## src/rtl/instr_mem_loader.sv

```systemverilog
// instr_mem_loader: word-organised instruction memory for the single-cycle
// RISC-V core. After reset it sweeps FILL_WORD into every word. It then
// accepts a program through a sequential load port and finally serves
// registered, byte-addressed fetches with alignment and range fault detection.
module instr_mem_loader #(
  parameter int                DATA_W    = 32,
  parameter int                DEPTH     = 64,
  parameter int                ADDR_W    = 32,
  parameter logic [DATA_W-1:0] FILL_WORD = 'h0000_0013
) (
  input  logic                       clk,
  input  logic                       reset,
  input  logic                       ld_valid,
  output logic                       ld_ready,
  input  logic [DATA_W-1:0]          ld_data,
  input  logic                       ld_last,
  output logic [$clog2(DEPTH+1)-1:0] ld_count,
  input  logic                       reload,
  input  logic                       fetch_req,
  output logic                       fetch_ready,
  input  logic [ADDR_W-1:0]          fetch_addr,
  output logic                       fetch_valid,
  output logic [DATA_W-1:0]          fetch_instr,
  output logic                       fetch_fault,
  output logic                       busy,
  output logic                       loaded
);

  localparam int AW  = $clog2(DEPTH);
  localparam int CW  = $clog2(DEPTH + 1);
  localparam int WIW = ADDR_W - 2;

  localparam logic [AW-1:0]  LAST_IDX    = AW'(DEPTH - 1);
  localparam logic [WIW-1:0] DEPTH_WORDS = WIW'(DEPTH);

  typedef enum logic [1:0] {
    ST_CLEAR,
    ST_LOAD,
    ST_RUN
  } state_e;

  state_e state_q;

  logic [AW-1:0]     clr_ptr_q;
  logic [AW-1:0]     ld_ptr_q;
  logic [CW-1:0]     ld_count_q;
  logic              ld_ready_q;
  logic              fetch_ready_q;
  logic              fetch_valid_q;
  logic [DATA_W-1:0] fetch_instr_q;
  logic              fetch_fault_q;
  logic              busy_q;
  logic              loaded_q;

  logic [DATA_W-1:0] mem [DEPTH];

  logic              mem_we;
  logic [AW-1:0]     mem_waddr;
  logic [DATA_W-1:0] mem_wdata;

  logic              ld_accept;
  logic              fetch_accept;
  logic [WIW-1:0]    fetch_word_idx;
  logic              fetch_fault_d;
  logic [DATA_W-1:0] fetch_instr_d;

  assign ld_accept      = ld_valid && ld_ready_q;
  assign fetch_accept   = fetch_req && fetch_ready_q;
  assign fetch_word_idx = fetch_addr[ADDR_W-1:2];

  // Fetch response: fill word plus fault flag for misaligned or out-of-range addresses.
  always_comb begin
    fetch_fault_d = (fetch_addr[1:0] != 2'b00) || (fetch_word_idx >= DEPTH_WORDS);
    fetch_instr_d = FILL_WORD;
    if (!fetch_fault_d) begin
      fetch_instr_d = mem[fetch_word_idx[AW-1:0]];
    end
  end

  // Array write port: the clear sweep writes fill words, the load port writes program
  // words, and nothing is written while reset is held.
  always_comb begin
    mem_we    = 1'b0;
    mem_waddr = clr_ptr_q;
    mem_wdata = FILL_WORD;
    if (reset) begin
      if (state_q == ST_CLEAR) begin
        mem_we = 1'b1;
      end else if ((state_q == ST_LOAD) && ld_accept) begin
        mem_we    = 1'b1;
        mem_waddr = ld_ptr_q;
        mem_wdata = ld_data;
      end
    end
  end

  // Storage array. It has no reset, so its contents survive a reset.
  always_ff @(posedge clk) begin
    if (mem_we) begin
      mem[mem_waddr] <= mem_wdata;
    end
  end

  // Control FSM with registered status outputs and the fetch response pipeline stage.
  always_ff @(posedge clk or negedge reset) begin
    if (!reset) begin
      state_q       <= ST_CLEAR;
      clr_ptr_q     <= '0;
      ld_ptr_q      <= '0;
      ld_count_q    <= '0;
      ld_ready_q    <= 1'b0;
      fetch_ready_q <= 1'b0;
      fetch_valid_q <= 1'b0;
      fetch_instr_q <= '0;
      fetch_fault_q <= 1'b0;
      busy_q        <= 1'b1;
      loaded_q      <= 1'b0;
    end else begin
      fetch_valid_q <= fetch_accept;
      if (fetch_accept) begin
        fetch_instr_q <= fetch_instr_d;
        fetch_fault_q <= fetch_fault_d;
      end

      case (state_q)
        ST_CLEAR: begin
          clr_ptr_q <= clr_ptr_q + AW'(1);
          if (clr_ptr_q == LAST_IDX) begin
            state_q    <= ST_LOAD;
            clr_ptr_q  <= '0;
            ld_ptr_q   <= '0;
            ld_count_q <= '0;
            ld_ready_q <= 1'b1;
            busy_q     <= 1'b0;
          end
        end

        ST_LOAD: begin
          if (ld_accept) begin
            ld_ptr_q   <= ld_ptr_q + AW'(1);
            ld_count_q <= ld_count_q + CW'(1);
            if (ld_last || (ld_ptr_q == LAST_IDX)) begin
              state_q       <= ST_RUN;
              ld_ready_q    <= 1'b0;
              fetch_ready_q <= 1'b1;
              loaded_q      <= 1'b1;
            end
          end
        end

        ST_RUN: begin
          if (reload) begin
            state_q       <= ST_CLEAR;
            clr_ptr_q     <= '0;
            ld_count_q    <= '0;
            loaded_q      <= 1'b0;
            fetch_ready_q <= 1'b0;
            busy_q        <= 1'b1;
          end
        end

        default: begin
          state_q <= ST_CLEAR;
        end
      endcase
    end
  end

  assign ld_ready    = ld_ready_q;
  assign ld_count    = ld_count_q;
  assign fetch_ready = fetch_ready_q;
  assign fetch_valid = fetch_valid_q;
  assign fetch_instr = fetch_instr_q;
  assign fetch_fault = fetch_fault_q;
  assign busy        = busy_q;
  assign loaded      = loaded_q;

endmodule

```

## config.mk

```make
export PLATFORM = ihp-sg13g2
export DESIGN_NAME = instr_mem_loader
export DESIGN_NICKNAME = d
export VERILOG_FILES = /design/src/rtl/instr_mem_loader.sv
export SDC_FILE = /design/constraint.sdc
export NUM_CORES = 2
export LEC_CHECK = 0
export ABC_AREA = 1
export BUFFER_PORTS_ARGS = -buffer_cell sg13g2_buf_2
export CAP_MARGIN = 20
export CORE_ASPECT_RATIO = 1.2
export CORE_MARGIN = 20
export CORE_UTILIZATION = 55
export CTS_BUF_LIST = sg13g2_buf_16
export DETAILED_ROUTE_END_ITERATION = 8
export HOLD_SLACK_MARGIN = 0.15
export PLACE_DENSITY = 0.74
export SYNTH_ARGS = -nofsm -noshare
export SYNTH_HDL_FRONTEND = slang
export SYNTH_SLANG_ARGS = --single-unit
```

## constraint.sdc

```tcl
create_clock -name clk -period 2.1 [get_ports clk]
set_clock_uncertainty 0.15 [all_clocks]
set_input_delay 0.21 -clock clk [delete_from_list [all_inputs] [get_ports clk]]
set_output_delay 0.21 -clock clk [all_outputs]
set_load 0.03 [all_outputs]
```

==> results.tsv <==
metric	value	unit
crit_type	in -> reg	
violations	max-fanout violations, negative setup slack	
grt_pass1_vias	98900	
floorplan.initialDensity	55.5	%
power.internal	86.9	mW
p_per_area	403	nW/um^2
worstSetupEndpointType	flop	
seqPwrFrac	54.1	%
timing.final.ws_setup	-0.0888	ns
dieHeight	700	microns
hold_viol_final	0	
antenna_found_initial	2	
drt_iter0_markers	8369	
final_util	73.2	%
yosysUniqueCellTypes	30	
clk_latency	0.46	ns
cap_violations	0	
outcome	finished, violations left	
drtPass1Iterations	5	
clock-sinks	2106	
drtAntennaViolNets	0	
placed_area	223000	sq um
io_buffers	114	
startpoint_type	input pin	
rows	173	
worstHoldPathType	reg -> reg	
fanout_violations	1	
worstPathArrival	2.38	ns
area_growth	31.8	%
overflow	0	
syn_inst	12200	
grt_usage	15.5	%
dieWidth	590	microns
path_max_fanout	8	
comb_power_share	9.5	%
cts_root_buf	buf_16	
gp_congestion	0.508	
tns	-1.13	ns
synth-seq-cells	2106	
yosysWarningCount	1	
dp_hpwl	366	mm
cts_buffers	345	
synth_area	200000	sq um
rsz0062_at_grt	yes	
crit_required	2.29	ns
p_clk_share	36.3	%
p_leak	8440	nW
h-tree-depth	6	
taps	0	
drt-total-wl	531	mm
tightestPinTransition	0.545	ns
fin_area	263000	sq um
cts_tree	built	
dp_slack	-0.384	ns
slew_headroom	78.3	%
grt_max_degree	17	
layout-drive-gt1-share	13.9	%
remaining_drc_errors	0	
swShare	18.0	%
vias	105000	
io_pins	115	
seq_area_frac_synth	51.7	%
p_switching	19.1	mW
fmax	457	MHz
core	359000	sq um
total_power	106	mW
grt_pass1_wl	758	mm
clk_pin_slew	0.03	ns
fin_crit_sh	104	%
slew_violations	0	
setup_viol	61	
dieArea	413000	sq um
vias_per_cell	6.20	
avgSynthCellArea	16.4	sq um
nets	17000	
period_needed	2.19	ns
clockBufferDepth	4	
ir_worst_vdd	0.0171	V
wire_per_inst	31.3	microns
[final timing paths]
check                                       from                          end  slack (ns)  depth (start not counted)
setup / recovery                   fetch_addr[7]  fetch_instr[31]$_DFFE_PN0P_       -0.09                         13
hold / removal             mem[25][26]$_DFFE_PP_        mem[25][26]$_DFFE_PP_        0.14                          2
setup reg to reg            ld_ready$_DFFE_PN0P_        mem[53][27]$_DFFE_PP_       -0.06                         17
hold reg to reg            mem[25][26]$_DFFE_PP_        mem[25][26]$_DFFE_PP_        0.14                          2
max in group asynchronous                  reset   fetch_instr[9]$_DFFE_PN0P_        0.40                          5
min in group asynchronous                  reset      ld_ptr_q[1]$_DFFE_PN0P_        0.48                          3
[cells in the mapped netlist, drive strengths merged]
| library cell | count | area, sq um |
|---|---|---|
| nor2 | 270 | 2020 |
| or2 | 1 | 9.07 |
| nand2b | 534 | 4840 |
| and2 | 3 | 27.2 |
| nand4 | 7 | 76.2 |
| and4 | 1 | 14.5 |
| nand3b | 163 | 2070 |
| nor2b | 24 | 218 |
| a21oi | 330 | 2990 |
| nor4 | 7 | 76.2 |
| nand2 | 3544 | 26700 |
| and3 | 1 | 12.7 |
| dfrbpq | 2106 | 103000 |
| buf | 1172 | 22300 |
| nor3 | 26 | 236 |
| nand3 | 1319 | 12000 |
| tiehi | 1 | 7.26 |
| a21o | 8 | 102 |
| o21ai | 2241 | 20300 |
| inv | 431 | 2380 |
| a22oi | 1 | 10.8 |
[layout by cell type, fill, tap and decap left out]
master         netlist  layout
inv_4                1       1
nor2_1             252     250
o21ai_1           2241    2241
buf_1              360     902
nand3_1           1319    1319
nor2_2              18      20
inv_8                1       3
dlygate4sd3_1        0    1005
nand2_1           3267    3216
buf_16             275     561
a22oi_1              1       1
buf_8              132     473
inv_2                6       4
dfrbpq_1          2106    2104
and3_1               1       1
buf_4               80     434
a21o_1               8       8
and2_1               3       3
a21oi_2              0       1
tiehi                1    2048
nor3_1              26      26
nand4_1              7       7
nor4_2               0       1
a21oi_1            330     329
and4_1               1       1
nand3b_1           163     163
nand2b_1           534     534
buf_2              325     529
antennanp            0       1
or2_1                1       1
dfrbpq_2             0       2
nor4_1               7       6
nor2b_1             24      24
nand2_2            277     328
inv_1              423     423
[layout make-up]
cell class	count	area [sq um]
sequential	2106	103000
multi-input combinational	8480	71900
fill	14300	96400
tie	2048	14900
timing repair buffer	3534	53900
inverter	431	2400
clock buffer	370	16800
antenna	1	5.44
[through the flow]
stage / cells / hold WS (ns)
CTS: 16900 / 0.150
floorplan: 14200 / 0.114
detailed placement: 15500 / 0.128
finish: 17000 / 0.138
global route: 17000 / 0.153
global placement: 15500 / 0.124
[power by group through the flow]
stage          clock network, mW  logic [mW]  registers [mW]
4_1_cts                     38.3        9.15            57.3
2_1_floorplan                  0        5.65            57.6
6_report                    38.5        10.1            57.4
5_1_grt                     39.7        10.8            57.5
3_5_place_dp                   0        7.93            57.8
3_3_place_gp                   0        7.73            57.8
[sequential cells by signal, summed over array words and instances, names as in the netlist]
name and flops:
ld_count 7, clr_ptr_q 6, ld_ready 1, fetch_instr 32
fetch_valid 1, mem 2048, state_q 2, fetch_fault 1
busy 1, loaded 1, ld_ptr_q 6
[what timing repair did]
action                                   CTS  global route
endpoints found under the hold margin   1991             0
pin swaps                                 24           100
endpoints found under the setup margin  1352          1904
hold buffers                            1005             0
gates resized for setup                  126           394
setup buffers                             58            95
[metal layers]
metal   vias up  GRT usage (%)  routed length [microns]
Metal4      124           1.84                    56700
Metal2    49400           38.2                   259000
Metal3     6494           23.2                   215000
Metal1    49300              -                        -
Metal5        -         0.0123                     1170
[cells by family (layout without fill, tap and decap cells)]
| family | count (synthesis) | after routing | share of synthesized area (%) |
|---|---|---|---|
| AND/OR/NAND/NOR | 5900 | 5900 | 24.2 |
| AO/OA/AOI/OAI | 2580 | 2580 | 11.7 |
| flip-flops | 2106 | 2106 | 51.7 |
| buffers and inverters | 1603 | 4335 | 12.4 |
| other | 1 | 2049 | 0.00364 |
[critical path, cell delays in order]
cell and delay (ns):
dlygate4sd3_1 0.36, buf_2 0.20, inv_1 0.28, buf_8 0.16, buf_2 0.15, nand3_1 0.23, buf_4 0.13, nand3_1 0.04
nand2_1 0.06, buf_4 0.10, nand2_1 0.03, dlygate4sd3_1 0.37, nand2_1 0.05
Power figures use the tool's default switching activity.
